This run uses the ASAP7 PDK with modified .lib files. The gates' delay, capacitance and power values were changed, so the results differ from those of the original ASAP7. The other PDK files (.lef, .gds, wire RC) are unchanged.

--- src/rtl/serial_compliment_rx.sv ---
// Bit-serial receive-side two's complementer: LSB-first frames in, parallel
// two's-complement word out with a one-cycle valid pulse and zero/overflow flags.
module serial_compliment_rx #(
    parameter int WIDTH = 4,
    parameter int CNT_W = 3
) (
    input  logic             clk,
    input  logic             set,
    input  logic             in_valid,
    input  logic             in_first,
    input  logic             in_bit,
    output logic [WIDTH-1:0] out_word,
    output logic             out_valid,
    output logic             out_ovf,
    output logic             out_zero,
    output logic             busy
);

    localparam logic [0:0] IDLE  = 1'b0;
    localparam logic [0:0] SHIFT = 1'b1;

    logic [0:0]       state;
    logic [CNT_W-1:0] count;
    logic             seen_one;
    logic [WIDTH-1:0] sr;

    logic             restart;
    logic             accept;
    logic             last;
    logic             seen_cur;
    logic             seen_next;
    logic             obit;
    logic [WIDTH-1:0] sr_next;

    // A frame marker restarts the complement rule from this bit, in either state.
    always_comb begin
        restart   = in_valid & in_first;
        accept    = in_valid & (in_first | (state == SHIFT));
        last      = in_valid & ~in_first & (state == SHIFT) &
                    (count == CNT_W'(WIDTH - 1));
        seen_cur  = restart ? 1'b0 : seen_one;
        obit      = seen_cur ? ~in_bit : in_bit;
        seen_next = seen_cur | in_bit;
        sr_next   = {obit, sr[WIDTH-1:1]};
    end

    always_ff @(posedge clk) begin
        if (set) begin
            state     <= IDLE;
            count     <= '0;
            seen_one  <= 1'b0;
            sr        <= '0;
            out_word  <= '0;
            out_valid <= 1'b0;
            out_ovf   <= 1'b0;
            out_zero  <= 1'b0;
        end else begin
            out_valid <= 1'b0;
            if (accept) begin
                sr       <= sr_next;
                seen_one <= seen_next;
                if (restart) begin
                    count <= CNT_W'(1);
                    state <= SHIFT;
                end else if (last) begin
                    count     <= '0;
                    state     <= IDLE;
                    out_word  <= sr_next;
                    out_valid <= 1'b1;
                    out_zero  <= ~seen_next;
                    out_ovf   <= in_bit & ~seen_one;
                end else begin
                    count <= count + CNT_W'(1);
                end
            end
        end
    end

    assign busy = (state == SHIFT);

endmodule

--- config.mk ---
export PLATFORM = asap7
export DESIGN_NAME = serial_compliment_rx
export DESIGN_NICKNAME = d
export VERILOG_FILES = /design/src/rtl/serial_compliment_rx.sv
export SDC_FILE = /design/constraint.sdc
export NUM_CORES = 1
export LEC_CHECK = 0
export BUFFER_PORTS_ARGS = -buffer_cell BUFx4_ASAP7_75t_R
export CORE_UTILIZATION = 35
export CORNER = TC
export CTS_BUF_LIST = BUFx16f_ASAP7_75t_R
export CTS_CLUSTER_SIZE = 25
export DETAILED_ROUTE_END_ITERATION = 6
export GPL_ROUTABILITY_DRIVEN = 0
export HOLD_SLACK_MARGIN = 8.0
export PLACE_DENSITY = 0.62
export SYNTH_ARGS = -nofsm -noshare
export SYNTH_HDL_FRONTEND = slang
export SYNTH_SLANG_ARGS = --single-unit
export TC_NLDM_LIB_FILES = /design/modified/asap7sc7p5t_AO_RVT_TT_nldm_211120.lib /design/modified/asap7sc7p5t_INVBUF_RVT_TT_nldm_220122.lib /design/modified/asap7sc7p5t_OA_RVT_TT_nldm_211120.lib /design/modified/asap7sc7p5t_SIMPLE_RVT_TT_nldm_211120.lib /design/modified/asap7sc7p5t_SEQ_RVT_TT_nldm_220123.lib
--- constraint.sdc ---
# times in ps, capacitances in fF
create_clock -name clk -period 120 [get_ports clk]
set_clock_uncertainty 5 [all_clocks]
set_input_delay 30 -clock clk [delete_from_list [all_inputs] [get_ports clk]]
set_output_delay 30 -clock clk [all_outputs]
set_load 1 [all_outputs]
--- asap7_excerpts/config.mk ---
# Excerpt of asap7/config.mk
# The design's config.mk overrides what is set with ?=.
export DONT_USE_CELLS          = *x1p*_ASAP7* *xp*_ASAP7*
export DONT_USE_CELLS          += SDF* ICG*
export IO_PLACER_H             ?= M4
export IO_PLACER_V             ?= M5
export PLACE_DENSITY ?= 0.60
export MIN_ROUTING_LAYER       ?= M2
export MIN_CLK_ROUTING_LAYER   ?= M4
export MAX_ROUTING_LAYER       ?= M7
--- asap7_excerpts/tech.lef ---
# Excerpt of asap7/lef/asap7_tech_1x_201209.lef
LAYER M1
  TYPE ROUTING ;
  DIRECTION VERTICAL ;
  PITCH 0.036 ;
  WIDTH 0.018 ;
END M1
LAYER M2
  TYPE ROUTING ;
  DIRECTION HORIZONTAL ;
  WIDTH 0.018 ;
  PITCH 0.045 0.036 ;
END M2
LAYER M3
  TYPE ROUTING ;
  DIRECTION VERTICAL ;
  PITCH 0.036 ;
  WIDTH 0.018 ;
END M3
LAYER M4
  TYPE ROUTING ;
  DIRECTION HORIZONTAL ;
  PITCH 0.048 ;
  WIDTH 0.024 ;
END M4
LAYER M5
  TYPE ROUTING ;
  DIRECTION VERTICAL ;
  PITCH 0.048 ;
  WIDTH 0.024 ;
END M5
LAYER M6
  TYPE ROUTING ;
  DIRECTION HORIZONTAL ;
  PITCH 0.064 ;
  WIDTH 0.032 ;
END M6
LAYER M7
  TYPE ROUTING ;
  DIRECTION VERTICAL ;
  PITCH 0.064 ;
  WIDTH 0.032 ;
  TYPE ROUTING ;
  DIRECTION VERTICAL ;
END M7
# Excerpt of asap7/lef/asap7sc7p5t_28_R_1x_220121a.lef
SITE asap7sc7p5t
  CLASS CORE ;
  SIZE 0.054 BY 0.270 ;
END asap7sc7p5t
--- asap7_excerpts/setRC.tcl ---
# Excerpt of asap7/setRC.tcl
# Resistance in kohm and capacitance in fF, per um of wire. Final timing uses extracted values instead.
set_layer_rc -layer M2 -resistance 4.62311E-02 -capacitance 1.84542E-01
set_layer_rc -layer M3 -resistance 3.63251E-02 -capacitance 1.53955E-01
set_layer_rc -layer M4 -resistance 2.03083E-02 -capacitance 1.89434E-01
set_layer_rc -layer M5 -resistance 1.93005E-02 -capacitance 1.71593E-01
set_layer_rc -layer M6 -resistance 1.18619E-02 -capacitance 1.76146E-01
set_layer_rc -layer M7 -resistance 1.25311E-02 -capacitance 1.47030E-01
set_wire_rc -signal -resistance 3.23151E-02 -capacitance 1.73323E-01
set_wire_rc -clock -resistance 5.13971E-02 -capacitance 1.44549E-01
--- asap7_excerpts/modified/cells.lib ---
/* Modified .lib (not the original ASAP7 values) */
/* Excerpt of the modified library that the flow read. It holds, for a selection of cell families,
   the type with the most instances after synthesis of run 1. It also covers part of the worst setup
   path after layout of run 1. Some of that path's arcs have their delay table, with only the index
   points near the path's slews and loads. Further tables are examples, with their first few index
   points only. All files have the units and conditions of the first. Everything else is left out.
   */
/* /design/modified/asap7sc7p5t_AO_RVT_TT_nldm_211120.lib (modified) */
library (asap7sc7p5t_AO_RVT_TT_nldm_211120) {
  delay_model : table_lookup;
  capacitive_load_unit (1,ff);
  leakage_power_unit : "1pW";
  time_unit : "1ps";
  voltage_unit : "1V";
  input_threshold_pct_fall : 50;
  input_threshold_pct_rise : 50;
  nom_voltage : 0.7;
  output_threshold_pct_fall : 50;
  output_threshold_pct_rise : 50;
  slew_lower_threshold_pct_fall : 10;
  slew_lower_threshold_pct_rise : 10;
  slew_upper_threshold_pct_fall : 90;
  slew_upper_threshold_pct_rise : 90;
  lu_table_template (delay_template_7x7_x1) {
    variable_1 : input_net_transition;
    variable_2 : total_output_net_capacitance;
  }
  cell (AO21x1_ASAP7_75t_R) {
    area : 0.08748;
    leakage_power () {
      value : 139.533;
    }
    pin (Y) {
      direction : output;
      function : "(A1 * A2) + (B)";
      max_capacitance : 46.08;
      timing () {
        related_pin : "A1";
        timing_sense : positive_unate;
        timing_type : combinational;
        cell_rise (delay_template_7x7_x1) {
          index_1 ("5, 10, 20");
          index_2 ("0.72, 1.44, 2.88");
          values ( \
            "9.76053, 11.6763, 15.1574", \
            "10.4091, 12.3239, 15.8018", \
            "11.6004, 13.5172, 17.0022" \
          );
        }
      }
    }
    pin (A1) {
      direction : input;
      capacitance : 0.44482;
    }
    pin (A2) {
      direction : input;
      capacitance : 0.456016;
    }
    pin (B) {
      direction : input;
      capacitance : 0.45659;
    }
  }
}
/* /design/modified/asap7sc7p5t_INVBUF_RVT_TT_nldm_220122.lib (modified) */
library (asap7sc7p5t_INVBUF_RVT_TT_nldm_211120) {
  lu_table_template (delay_template_7x7_x1) {
    variable_1 : input_net_transition;
    variable_2 : total_output_net_capacitance;
  }
  power_lut_template (power_template_7x7_x1) {
    variable_1 : input_transition_time;
    variable_2 : total_output_net_capacitance;
  }
  cell (BUFx2_ASAP7_75t_R) {
    area : 0.0729;
    leakage_power () {
      value : 188.268;
    }
    pin (Y) {
      direction : output;
      function : "A";
      max_capacitance : 92.16;
      timing () {
        related_pin : "A";
        timing_sense : positive_unate;
        timing_type : combinational;
        cell_rise (delay_template_7x7_x1) {
          index_1 ("5, 10");
          index_2 ("1.44, 2.88, 5.76");
          values ( \
            "11.4832, 13.7314, 17.7828", \
            "12.6886, 14.8896, 19.0152" \
          );
        }
      }
    }
    pin (A) {
      direction : input;
      capacitance : 0.464823;
    }
  }
  cell (INVx1_ASAP7_75t_R) {
    area : 0.04374;
    leakage_power () {
      value : 56.7863;
    }
    pin (Y) {
      direction : output;
      function : "!A";
      max_capacitance : 46.08;
      timing () {
        related_pin : "A";
        timing_sense : negative_unate;
        timing_type : combinational;
        cell_rise (delay_template_7x7_x1) {
          index_1 ("5, 10, 20");
          index_2 ("0.72, 1.44");
          values ( \
            "4.07522, 5.80634", \
            "5.13262, 6.85338", \
            "6.83999, 9.00847" \
          );
        }
      }
      internal_power () {
        related_pin : "A";
        rise_power (power_template_7x7_x1) {
          index_1 ("5, 10, 20");
          index_2 ("0.72, 1.44");
          values ( \
            "0.0984766, 0.101053", \
            "0.094152, 0.0965828", \
            "0.0926356, 0.0941722" \
          );
        }
      }
    }
    pin (A) {
      direction : input;
      capacitance : 0.638526;
    }
  }
}
/* /design/modified/asap7sc7p5t_OA_RVT_TT_nldm_211120.lib (modified) */
library (asap7sc7p5t_OA_RVT_TT_nldm_211120) {
  lu_table_template (delay_template_7x7_x1) {
    variable_1 : input_net_transition;
    variable_2 : total_output_net_capacitance;
  }
  power_lut_template (power_template_7x7_x1) {
    variable_1 : input_transition_time;
    variable_2 : total_output_net_capacitance;
  }
  cell (OA211x2_ASAP7_75t_R) {
    area : 0.11664;
    leakage_power () {
      value : 167.953;
    }
    pin (Y) {
      direction : output;
      function : "(A1 * B * C) + (A2 * B * C)";
      max_capacitance : 92.16;
      internal_power () {
        related_pin : "C";
        when : "(!A1 * A2 * B)";
        rise_power (power_template_7x7_x1) {
          index_1 ("5, 10, 20");
          index_2 ("1.44, 2.88, 5.76");
          values ( \
            "0.171504, 0.177137, 0.184335", \
            "0.169708, 0.175468, 0.18316", \
            "0.168428, 0.173747, 0.180976" \
          );
        }
      }
    }
    pin (A1) {
      direction : input;
      capacitance : 0.527139;
    }
    pin (A2) {
      direction : input;
      capacitance : 0.558261;
    }
    pin (B) {
      direction : input;
      capacitance : 0.425317;
    }
    pin (C) {
      direction : input;
      capacitance : 0.43681;
    }
  }
  cell (OA21x2_ASAP7_75t_R) {
    area : 0.10206;
    pin (Y) {
      direction : output;
      function : "(A1 * B) + (A2 * B)";
      max_capacitance : 92.16;
      timing () {
        related_pin : "A1";
        timing_sense : positive_unate;
        timing_type : combinational;
        cell_fall (delay_template_7x7_x1) {
          index_1 ("5, 10");
          index_2 ("1.44, 2.88");
          values ( \
            "15.2698, 17.5012", \
            "16.0748, 18.2999" \
          );
        }
      }
    }
    pin (A1) {
      direction : input;
      capacitance : 0.599059;
    }
    pin (A2) {
      direction : input;
      capacitance : 0.631682;
    }
    pin (B) {
      direction : input;
      capacitance : 0.618466;
    }
  }
}
/* /design/modified/asap7sc7p5t_SIMPLE_RVT_TT_nldm_211120.lib (modified) */
library (asap7sc7p5t_SIMPLE_RVT_TT_nldm_211120) {
  lu_table_template (delay_template_7x7_x1) {
    variable_1 : input_net_transition;
    variable_2 : total_output_net_capacitance;
  }
  cell (AND2x2_ASAP7_75t_R) {
    area : 0.08748;
    leakage_power () {
      value : 170.756;
    }
    pin (Y) {
      direction : output;
      function : "(A * B)";
      max_capacitance : 92.16;
      timing () {
        related_pin : "A";
        timing_sense : positive_unate;
        timing_type : combinational;
        cell_fall (delay_template_7x7_x1) {
          index_1 ("20, 40");
          index_2 ("1.44, 2.88");
          values ( \
            "18.8105, 21.1133", \
            "23.7245, 26.0937" \
          );
        }
      }
    }
    pin (A) {
      direction : input;
      capacitance : 0.372161;
    }
    pin (B) {
      direction : input;
      capacitance : 0.405268;
    }
  }
  cell (NAND2x1_ASAP7_75t_R) {
    area : 0.08748;
    leakage_power () {
      value : 164.224;
    }
    pin (Y) {
      direction : output;
      function : "(!A) + (!B)";
      max_capacitance : 46.08;
      timing () {
        related_pin : "A";
        timing_sense : negative_unate;
        timing_type : combinational;
        cell_rise (delay_template_7x7_x1) {
          index_1 ("5, 10, 20");
          index_2 ("0.72, 1.44, 2.88");
          values ( \
            "7.78283, 10.006, 14.3421", \
            "9.06937, 11.3655, 15.6871", \
            "11.813, 14.0659, 18.4411" \
          );
        }
      }
    }
    pin (A) {
      direction : input;
      capacitance : 0.92087;
    }
    pin (B) {
      direction : input;
      capacitance : 0.921008;
    }
  }
  cell (NOR2x1_ASAP7_75t_R) {
    area : 0.08748;
    leakage_power () {
      value : 135.404;
    }
    pin (Y) {
      direction : output;
      function : "(!A * !B)";
      max_capacitance : 46.08;
      timing () {
        related_pin : "A";
        timing_sense : negative_unate;
        timing_type : combinational;
        cell_rise (delay_template_7x7_x1) {
          index_1 ("5, 10");
          index_2 ("0.72, 1.44");
          values ( \
            "7.88173, 10.2644", \
            "9.15863, 11.5601" \
          );
        }
      }
    }
    pin (A) {
      direction : input;
      capacitance : 0.871183;
    }
    pin (B) {
      direction : input;
      capacitance : 0.884947;
    }
  }
  cell (OR2x2_ASAP7_75t_R) {
    area : 0.08748;
    pin (Y) {
      direction : output;
      function : "(A) + (B)";
      max_capacitance : 92.16;
      timing () {
        related_pin : "B";
        timing_sense : positive_unate;
        timing_type : combinational;
        cell_fall (delay_template_7x7_x1) {
          index_1 ("5, 10, 20, 40");
          index_2 ("1.44, 2.88");
          values ( \
            "17.2826, 19.8969", \
            "18.315, 20.9171", \
            "20.7645, 23.367", \
            "25.2822, 27.9238" \
          );
        }
      }
    }
    pin (A) {
      direction : input;
      capacitance : 0.395239;
    }
    pin (B) {
      direction : input;
      capacitance : 0.406196;
    }
  }
  cell (OR5x1_ASAP7_75t_R) {
    area : 0.11664;
    leakage_power () {
      value : 76.8221;
    }
    pin (Y) {
      direction : output;
      function : "(A) + (B) + (C) + (D) + (E)";
      max_capacitance : 46.08;
      timing () {
        related_pin : "B";
        timing_sense : positive_unate;
        timing_type : combinational;
        cell_fall (delay_template_7x7_x1) {
          index_1 ("5, 10");
          index_2 ("2.88, 5.76");
          values ( \
            "39.5795, 48.6", \
            "40.3777, 49.4085" \
          );
        }
      }
    }
    pin (A) {
      direction : input;
      capacitance : 0.402996;
    }
    pin (B) {
      direction : input;
      capacitance : 0.36634;
    }
    pin (C) {
      direction : input;
      capacitance : 0.365045;
    }
    pin (D) {
      direction : input;
      capacitance : 0.365536;
    }
    pin (E) {
      direction : input;
      capacitance : 0.394636;
    }
  }
  cell (XNOR2x2_ASAP7_75t_R) {
    area : 0.16038;
    leakage_power () {
      value : 269.652;
    }
    pin (Y) {
      direction : output;
      function : "(A * B) + (!A * !B)";
      max_capacitance : 92.16;
      timing () {
        related_pin : "A";
        timing_sense : positive_unate;
        timing_type : combinational;
        when : "B";
        cell_rise (delay_template_7x7_x1) {
          index_1 ("5, 10, 20");
          index_2 ("1.44, 2.88");
          values ( \
            "16.5346, 19.3251", \
            "17.4064, 20.1965", \
            "19.1039, 21.8848" \
          );
        }
      }
    }
    pin (A) {
      direction : input;
      capacitance : 0.972655;
    }
    pin (B) {
      direction : input;
      capacitance : 0.940348;
    }
  }
}
/* /design/modified/asap7sc7p5t_SEQ_RVT_TT_nldm_220123.lib (modified) */
library (asap7sc7p5t_SEQ_RVT_TT_nldm_220123) {
  lu_table_template (delay_template_7x7) {
    variable_1 : input_net_transition;
    variable_2 : total_output_net_capacitance;
  }
  power_lut_template (passive_power_template_7x1) {
    variable_1 : input_transition_time;
  }
  cell (DFFHQNx1_ASAP7_75t_R) {
    area : 0.2916;
    leakage_power () {
      value : 289.469;
    }
    pin (QN) {
      direction : output;
      function : "IQN";
      max_capacitance : 46.08;
      timing () {
        related_pin : "CLK";
        timing_sense : non_unate;
        timing_type : rising_edge;
        cell_fall (delay_template_7x7) {
          index_1 ("5, 10");
          index_2 ("0.72, 1.44");
          values ( \
            "24.9681, 27.846", \
            "25.9244, 28.8016" \
          );
        }
      }
    }
    pin (CLK) {
      direction : input;
      capacitance : 0.479483;
      internal_power () {
        when : "(!D * !QN)";
        fall_power (passive_power_template_7x1) {
          index_1 ("5, 10");
          values ( \
            "0.872232, 0.867016" \
          );
        }
      }
    }
    pin (D) {
      direction : input;
      capacitance : 0.56441;
    }
    ff (IQN,IQNN) {
      clocked_on : "CLK";
      next_state : "!D";
    }
  }
}
The following results are with the modified .lib, not the original.
# The excerpt's cells in the synthesized netlist of run 1
[synth_cell_usage] lib_cell="INVx1" n=17 total_area_um2=0.744
[synth_cell_usage] lib_cell="DFFHQNx1" n=15 total_area_um2=4.374
[synth_cell_usage] lib_cell="OA211x2" n=8 total_area_um2=0.933
[synth_cell_usage] lib_cell="OA21x2" n=5 total_area_um2=0.510
[synth_cell_usage] lib_cell="NAND2x1" n=5 total_area_um2=0.437
[synth_cell_usage] lib_cell="AO21x1" n=4 total_area_um2=0.350
[synth_cell_usage] lib_cell="AND2x2" n=3 total_area_um2=0.262
[synth_cell_usage] lib_cell="NOR2x1" n=2 total_area_um2=0.175
[synth_cell_usage] lib_cell="XNOR2x2" n=1 total_area_um2=0.160
[synth_cell_usage] lib_cell="OR5x1" n=1 total_area_um2=0.117
[synth_cell_usage] lib_cell="OR2x2" n=1 total_area_um2=0.087
[synth_cell_usage] lib_cell="BUFx2" n=1 total_area_um2=0.073
[synth_cell_usage] lib_cell="other types (7)" n=9 total_area_um2=1.239
[synth_cell_usage] lib_cell="all cells" n=72 total_area_um2=9.462

# Cell delays on the worst setup path of the routed design of run 1
# With extracted wires. A load is pins plus wire; the timer also models wire resistance, so a delay can differ from the table's value at that load.
[layout_launch] path_kind="flip-flop to flip-flop" launch_clock_arrival_ps=23.3
[layout_arcs] lib_cell="DFFHQNx1" arc="CLK to QN" edge_in_out="rise to fall" input_wire_delay_ps=0.0 in_slew_ps=6.4 fanout=2 load_cap_fF=1.26 arc_delay_ps=27.4
[layout_arcs] lib_cell="OR2x2" arc="B to Y" edge_in_out="fall to fall" input_wire_delay_ps=0.1 in_slew_ps=12.8 fanout=2 load_cap_fF=1.07 arc_delay_ps=18.3
[layout_arcs] lib_cell="OR5x1" arc="B to Y" edge_in_out="fall to fall" input_wire_delay_ps=0.1 in_slew_ps=7.5 fanout=6 load_cap_fF=4.37 arc_delay_ps=44.4
[layout_arcs] lib_cell="AND2x2" arc="A to Y" edge_in_out="fall to fall" input_wire_delay_ps=0.5 in_slew_ps=33.3 fanout=1 load_cap_fF=0.72 arc_delay_ps=20.9
[layout_arcs] lib_cell="OA21x2" arc="A1 to Y" edge_in_out="fall to fall" input_wire_delay_ps=0.1 in_slew_ps=6.1 fanout=1 load_cap_fF=0.70 arc_delay_ps=14.3
[layout_capture] arrival_time_ps=149.3 required_ps=135.3 path_slack_ps=-14.1

The following results are with the modified .lib, not the original.
==> results.toml, run 1 <==
[outcome]
outcome = "complete, but fails checks"
violations = "negative setup slack"

[layout]
regArea_um2 = 4.374
num-nets-final = 106
final_cell_count_no_fill = 136
drive_gt1_frac = 0.5000
antenna_cells = 0
area_growth_pct = 48.70
multiInputGateArea_um2 = 4.330
final_area_um2 = 14.07
utilization = 0.5643
num-fill-cells = 128

[yosys]
synth_top_area_share = 0.4622
syn_inst = 72
synthTopCellsByArea = "DFFHQNx1, OA211x2, INVx1"
yosysUniqueCellTypes = 19
yosys_warnings = 1
synth_nets = 77
syn_area_um2 = 9.462
synth_most_common_cell = "INVx1"
avgSynthCellArea_um2 = 0.1314
yosysTopAreaCell = "DFFHQNx1"
ys_ff_latch = 15
async_flop_share = 0
ys_seq_area_frac = 0.4622
yosys_most_used_dff = "DFFHQNx1"
synthTopCellsByCount = "INVx1, DFFHQNx1, OA211x2"

[global_route]
grt_max_degree = 12
grt_pass1_vias = 709
grt_overflow = 0
grt_pass1_wl_um = 285
grt_use_total = 0.04434

[drt]
num_vias = 675
post_drt_via_cell_ratio = 4.963
avgRoutedWirePerCell_um = 1.257
firstDrtPassIters = 2
drtIter0Drc = 1
routed_wl_um = 171
route.detailed.drc = 0
ant_nets = 0

[sta]
final-setup-viol-count = 7
worst_pin_slew_ps = 40.35
max_freq_mhz = 7459
worst_hold_slack_ps = 15.47
final.setup.tns_ps = -60.00
hold_viol_final = 0
fin_ws_ps = -14.06
slew_viol_final = 0
period_share = 1.117
period_needed_ps = 134.1
grt_setup_unrepaired = "yes"
slew_headroom = 0.8739

[power]
clkPwrFrac = 0.453
cellPowerDensity_nw_per_um2 = 36790
combPwrFrac = 0.081
peakVddDrop_v = 0.01855
power.switching_uw = 79.87
sw_frac_of_total = 0.1543
total_power_uw = 517.6
p_seq_frac = 0.466
p_leak_nw = 18.57
intPower_uw = 437.7

[setup_path]
critPathLaunch = "count[0]$_SDFFE_PP0P_"
start_kind = "flip-flop"
end_kind = "flip-flop"
required_ps = 135
crit_type = "flip-flop to flip-flop"
reg2reg_from = "count[0]$_SDFFE_PP0P_"
path_max_fanout = 6
arrival_ps = 149

[clock_tree]
clk_pin_slew_ps = 6
clk_path_buf_depth = 2
clock_sinks = 15
cts-root-buf = "BUFx16f"
cts_tree = "built"
cts_made_buffers = 3
cts.htree.levels = 1
cts-hold-fix-buffers = 0
insertion_delay_ps = 23

[floorplan]
rows = 18
die_x_um = 7.199
core_area_um2 = 24.93
pin_count = 13
start_util = 0.3795
die_h_um = 7.199
die_area_um2 = 51.83

[placed_design]
dp_hpwl_um = 126.1
place_area_um2 = 12.28
portBuffers = 12
dp_cells = 126
dp_slack_ps = -19.33

[run]
maxCapViolCount = 0

[min_path]
worstHoldStart = "set"
min_path_type = "input pin to flip-flop"
==> power groups by stage <==
stage	Sequential [mW]	Clock [mW]	Combinational, mW
CTS	0.241	0.235	0.0395
detailed placement	0.245	0	0.0326
global placement	0.245	0	0.0326
global route	0.241	0.241	0.0441
floorplan	0.245	0	0.0198
finish	0.241	0.234	0.0421
==> layout by cell type, fill, tap and decap left out <==
cell type | netlist | layout
AND2x2 | 3 | 3
OA21x2 | 5 | 5
BUFx6f | 0 | 3
NOR2x2 | 0 | 1
AOI21x1 | 2 | 2
AND5x2 | 1 | 1
INVx1 | 17 | 17
INVx4 | 0 | 1
AND2x4 | 1 | 1
BUFx3 | 0 | 11
AOI211x1 | 1 | 1
BUFx4 | 0 | 11
XNOR2x2 | 1 | 1
AO21x1 | 4 | 4
AO22x1 | 1 | 1
NOR2x1 | 2 | 1
BUFx16f | 0 | 3
DFFHQNx1 | 15 | 15
OR3x1 | 1 | 1
OR2x2 | 1 | 1
NAND2x1 | 5 | 5
OR5x1 | 1 | 1
AND3x1 | 2 | 2
OA211x2 | 8 | 8
==> state kept, by name, indices dropped and copies added (netlist names) <==
name       flops
seen_one       1
out_ovf        1
count          3
out_word       4
busy           1
out_valid      1
out_zero       1
sr             3
==> worst max-delay path, cell delays in order (launching register included) <==
cell	delay, ps
DFFHQNx1	27
OR2x2	18
OR5x1	44
AND2x2	21
OA21x2	14
==> per-layer routing <==
metal,global-route usage,wire [um]
M2,0.08395,70
M6,0,0
M4,0.02131,9
M3,0.08869,81
M5,0.02345,10
M7,0,0
==> what timing repair did <==
action	in CTS	in global routing
setup endpoints to repair	6	9
gates resized for setup	5	3
pin swaps	5	4
setup buffers	4	2
==> area by class of cell <==
| cell class | count | share of cell area |
|---|---|---|
| Clock buffer | 3 | 0.06839 |
| Clock inverter | 1 | 0.003109 |
| Inverter | 17 | 0.05596 |
| Multi-Input combinational cell | 39 | 0.3078 |
| Sequential cell | 15 | 0.3109 |
| Tap cell | 36 | 0.07461 |
| Timing Repair Buffer | 25 | 0.1793 |
==> path summary, 6_finish.rpt <==
| path | depth (start not counted) | end | slack (ps) |
|---|---|---|---|
| max | 4 | out_ovf$_SDFFE_PP0P_ | -14 |
| min | 2 | count[1]$_SDFFE_PP0P_ | 15 |
| max reg2reg | 4 | out_ovf$_SDFFE_PP0P_ | -14 |
| min reg2reg | 1 | count[1]$_SDFFE_PP0P_ | 29 |
==> logic make-up after synthesis <==
family	count (synthesis)	share of synthesized area
DFF	15	0.4622
and+or+nand+nor	17	0.1880
buffers and inverters	18	0.08629
AOI/OAI and AO/OA	21	0.2465
xor gates and xnor gates	1	0.01695
(Power assumes the default switching activity.)
==> run 2: changes to the inputs <==
Settings changed: REMOVE_ABC_BUFFERS from default to 1.
The following results are with the modified .lib, not the original.
==> results.toml, run 2 (synthesis gave the netlist of run 1 again) <==
[global_route]
grt_overflow = 0
grt_max_degree = 12
grt_pass1_wl_um = 302
grt_pass1_vias = 680
use_m2 = 0.09265
grt_busiest_layer = "M3"
use_m4 = 0.02787
grt_use_total = 0.04776
m3_usage = 0.09307

[setup_path]
arrival_ps = 150
critPathMaxStageDelay_ps = 43
path_max_fanout = 6
required_ps = 135
critPathLaunch = "count[0]$_SDFFE_PP0P_"
cp_cell_sequence = "OR2x2, OR5x1, AND2x2, OA21x2"
reg2reg_from = "count[0]$_SDFFE_PP0P_"
crit_type = "flip-flop to flip-flop"
crit_slowest_cell = "OR5x1"
path_delay_family = "simple AND/OR/NAND/NOR gates"
end_kind = "flip-flop"
start_kind = "flip-flop"
path_buf_inv = 0

[sta]
slew_viol_final = 0
period_share = 1.123
grt_setup_unrepaired = "yes"
final.setup.tns_ps = -79.63
period_needed_ps = 134.8
max_freq_mhz = 7420
worst_pin_slew_ps = 41.52
slew_headroom = 0.8702
final-setup-viol-count = 8
hold_viol_final = 0
fin_ws_ps = -14.76

[floorplan]
pin_count = 13
die_area_um2 = 51.83
start_util = 0.3795
rows = 18
core_area_um2 = 24.93
die_h_um = 7.199
die_x_um = 7.199

[drt]
post_drt_via_cell_ratio = 4.964
routed_wl_um = 176
avgRoutedWirePerCell_um = 1.285
route.detailed.drc = 0
wl_m4_um = 15
wl_m3_um = 89
num_vias = 680
m2_length_um = 65
ant_nets = 0
drtIter0Drc = 12
firstDrtPassIters = 2

[clock_tree]
cts-root-buf = "BUFx16f"
clock_sinks = 15
clk_pin_slew_ps = 6
insertion_delay_ps = 23
cts.htree.levels = 1
clk_path_buf_depth = 2
cts_made_buffers = 3
cts-hold-fix-buffers = 0
cts_tree = "built"

[min_path]
min_path_type = "input pin to flip-flop"
worstHoldStart = "set"

[placed_design]
portBuffers = 12
dp_slack_ps = -18.96
dp_hpwl_um = 134.1

[outcome]
violations = "negative setup slack"
outcome = "complete, but fails checks"

[layout]
num-fill-cells = 134
num-nets-final = 107
area_growth_pct = 50.70
multiInputGateArea_um2 = 4.389
largestRegisters = "out_word x4, count x3, sr x3"
drive_gt1_frac = 0.5050
top_register = "out_word"
antenna_cells = 0
final_cell_mix = "INVx1, DFFHQNx1, BUFx4, BUFx3, OA211x2"
regArea_um2 = 4.374
largest_reg_flops = 4
final_common_cell = "INVx1"

[power]
peakVddDrop_v = 0.01858
p_leak_nw = 19.12
cellPowerDensity_nw_per_um2 = 36420

[run]
maxCapViolCount = 0
[run 2: cell types whose count changed in the layout (fill, tap and decap cells not counted), sizes merged]
cell,before,now
BUF,28,29
[run 2: final cells by class]
type / count / share of cell area
clock buffers: 3 / 0.06748
clock inverters: 1 / 0.003067
inverters: 17 / 0.05419
flip-flops and latches: 15 / 0.3067
well taps: 36 / 0.07362
multi-input cells: 39 / 0.3078
repair buffers: 26 / 0.1871
[run 2: final timing paths]
path | end | slack, ps | cells past startpoint
worst max-delay path | out_zero$_SDFFE_PP0P_ | -15 | 4
worst min-delay path | count[1]$_SDFFE_PP0P_ | 16 | 2
worst max register to register | out_zero$_SDFFE_PP0P_ | -15 | 4
worst min register to register | sr[3]$_SDFFE_PP0P_ | 29 | 2
[run 2: routing by layer]
layer / up-vias / part of all wire
M5: 0 / 0.034
M4: 7 / 0.085
M2: 353 / 0.37
M1: 295 / -
M3: 25 / 0.51
M6: 0 / 0
M7: - / 0
[run 2: worst reg2reg max path, delay by kind of cell, from the launching register on]
| kind | cells | stage delay [ps] |
|---|---|---|
| compound gates | 1 | 14 |
| simple gates | 3 | 84 |
| flops | 1 | 29 |
[run 2: power by group]
group          leakage, nW  internal (mW)  switching, mW
sequential            4.18          0.238        0.00305
clock                 2.15          0.175         0.0605
combinational         12.8         0.0253         0.0174
total                 19.1          0.438         0.0810
[run 2: per-stage QoR]
| step | instance area, um2 | hold WS, ps | utilization | power [mW] | cells |
|---|---|---|---|---|---|
| 6_report | 14.26 | 16.25 | 0.5719 | 0.5193 | 137 |
| 5_1_grt | 14.26 | 15.73 | 0.5719 | 0.5304 | 137 |
| 4_1_cts | 14.06 | 16.12 | 0.5637 | 0.5186 | 136 |
| 3_5_place_dp | 12.68 | 29.28 | 0.5088 | 0.2803 | 130 |
| 3_3_place_gp | 12.68 | 29.07 | 0.5088 | 0.2798 | 130 |
| 2_1_floorplan | 9.390 | 22.51 | - | 0.2637 | 71 |
[run 2: what timing repair did]
item | 4_1_cts | 5_1_grt
setup buffers | 2 | 1
pin swaps | 3 | 4
resized for setup | 6 | 2
setup endpoints to repair | 9 | 10
==> run 3: changes to the inputs <==
Settings changed: CELL_PAD_IN_SITES_DETAIL_PLACEMENT from default to 2, CELL_PAD_IN_SITES_GLOBAL_PLACEMENT from default to 2, CORE_UTILIZATION 35 to 31, PLACE_DENSITY 0.62 to 0.78.
The following results are with the modified .lib, not the original.
==> results.toml, run 3 (synthesis gave the netlist of run 1 again) <==
[outcome]
outcome = "complete, but fails checks"
violations = "negative setup slack"

[global_route]
grt_pass1_vias = 752
grt_use_total = 0.04979
grt_overflow = 0
grt_max_degree = 12
grt_pass1_wl_um = 344

[floorplan]
pin_count = 13
die_x_um = 7.524
rows = 20
die_area_um2 = 56.61
core_area_um2 = 29.45
start_util = 0.3213
die_h_um = 7.524

[setup_path]
crit_type = "flip-flop to flip-flop"
start_kind = "flip-flop"
path_max_fanout = 6
required_ps = 136
end_kind = "flip-flop"
arrival_ps = 148

[drt]
firstDrtPassIters = 2
routed_wl_um = 205
avgRoutedWirePerCell_um = 1.444
ant_nets = 0
route.detailed.drc = 0
drtIter0Drc = 12
num_vias = 684
post_drt_via_cell_ratio = 4.817

[sta]
hold_viol_final = 0
slew_viol_final = 0
worst_hold_slack_ps = 16.18
grt_setup_unrepaired = "yes"
fin_ws_ps = -12.61
final-setup-viol-count = 8
worst_pin_slew_ps = 42.42
max_freq_mhz = 7541
period_needed_ps = 132.6
final.setup.tns_ps = -67.78
period_share = 1.105
slew_headroom = 0.8675

[placed_design]
dp_hpwl_um = 164.3
place_area_um2 = 12.89
portBuffers = 12

[layout]
utilization = 0.4931
top_register = "out_word"
largestRegisters = "out_word x4, count x3, sr x3"
final_cell_mix = "INVx1, DFFHQNx1, BUFx3"
area_growth_pct = 53.47
final_common_cell = "INVx1"
num-fill-cells = 200
final_area_um2 = 14.52
num-nets-final = 108
antenna_cells = 0
drive_gt1_frac = 0.5196
largest_reg_flops = 4

[clock_tree]
clock_sinks = 15
insertion_delay_ps = 24
cts.htree.levels = 1
cts_made_buffers = 3
clk_path_buf_depth = 2
clk_pin_slew_ps = 7
cts_tree = "built"
cts-root-buf = "BUFx16f"

[min_path]
min_path_type = "input pin to flip-flop"

[power]
p_leak_nw = 19.64
total_power_uw = 519.2
peakVddDrop_v = 0.01521
cellPowerDensity_nw_per_um2 = 35750

[run]
maxCapViolCount = 0
-- run 3: cell count changes in the layout (fill, tap and decap cells not counted), sizes merged --
| cell | delta |
|---|---|
| BUF | +1 |
-- run 3: repair_timing --
item / CTS / global route
resized for setup: 6 / 3
hold buffers: 0 / 0
endpoints found under the setup margin: 9 / 10
setup buffers: 4 / 0
pin swaps: 4 / 5
-- run 3: report_power, final --
part | internal (mW) | leakage (nW) | switching (mW)
clock network | 0.175 | 2.15 | 0.0605
logic | 0.0249 | 13.3 | 0.0177
registers | 0.238 | 4.18 | 0.00309
-- run 3: per-layer routing --
layer / track usage / routed length (um) / up-vias
M7: 0 / 0 / -
M6: 0 / 0 / 0
M5: 0.02129 / 5 / 0
M4: 0.02157 / 12 / 8
M3: 0.1000 / 103 / 22
M2: 0.1012 / 83 / 357
M1: - / - / 297
-- run 3: critical path, cell delays in order (launching register included) --
cell and delay (ps):
DFFHQNx1 27, OR2x2 19, OR5x1 44, AND2x2 20, OA21x2 14
-- run 3: stage by stage --
stage | setup WS [ps] | std cells
floorplan | -14.12 | 71
global placement | -15.99 | 135
detailed placement | -19.59 | 135
CTS | -13.08 | 142
global route | -17.29 | 142
finish | -12.61 | 142
-- run 3: path summary, 6_finish.rpt --
kind | end | cells past startpoint | slack, ps | startpoint
setup / recovery | out_zero$_SDFFE_PP0P_ | 4 | -13 | busy$_SDFFE_PP0P_
hold / removal | count[1]$_SDFFE_PP0P_ | 2 | 16 | set
setup reg to reg | out_zero$_SDFFE_PP0P_ | 4 | -13 | busy$_SDFFE_PP0P_
hold reg to reg | out_word[3]$_SDFFE_PP0P_ | 2 | 30 | out_word[3]$_SDFFE_PP0P_
-- run 3: final cells by class --
cell class | instances | area [um2] | share of cell area
multi-input cells | 39 | 4.447 | 0.3062
clock inverters | 1 | 0.04374 | 0.003012
inverters | 17 | 0.7727 | 0.05321
flip-flops and latches | 15 | 4.374 | 0.3012
well taps | 40 | 1.166 | 0.08032
clock buffers | 3 | 0.9623 | 0.06626
repair buffers | 27 | 2.756 | 0.1898
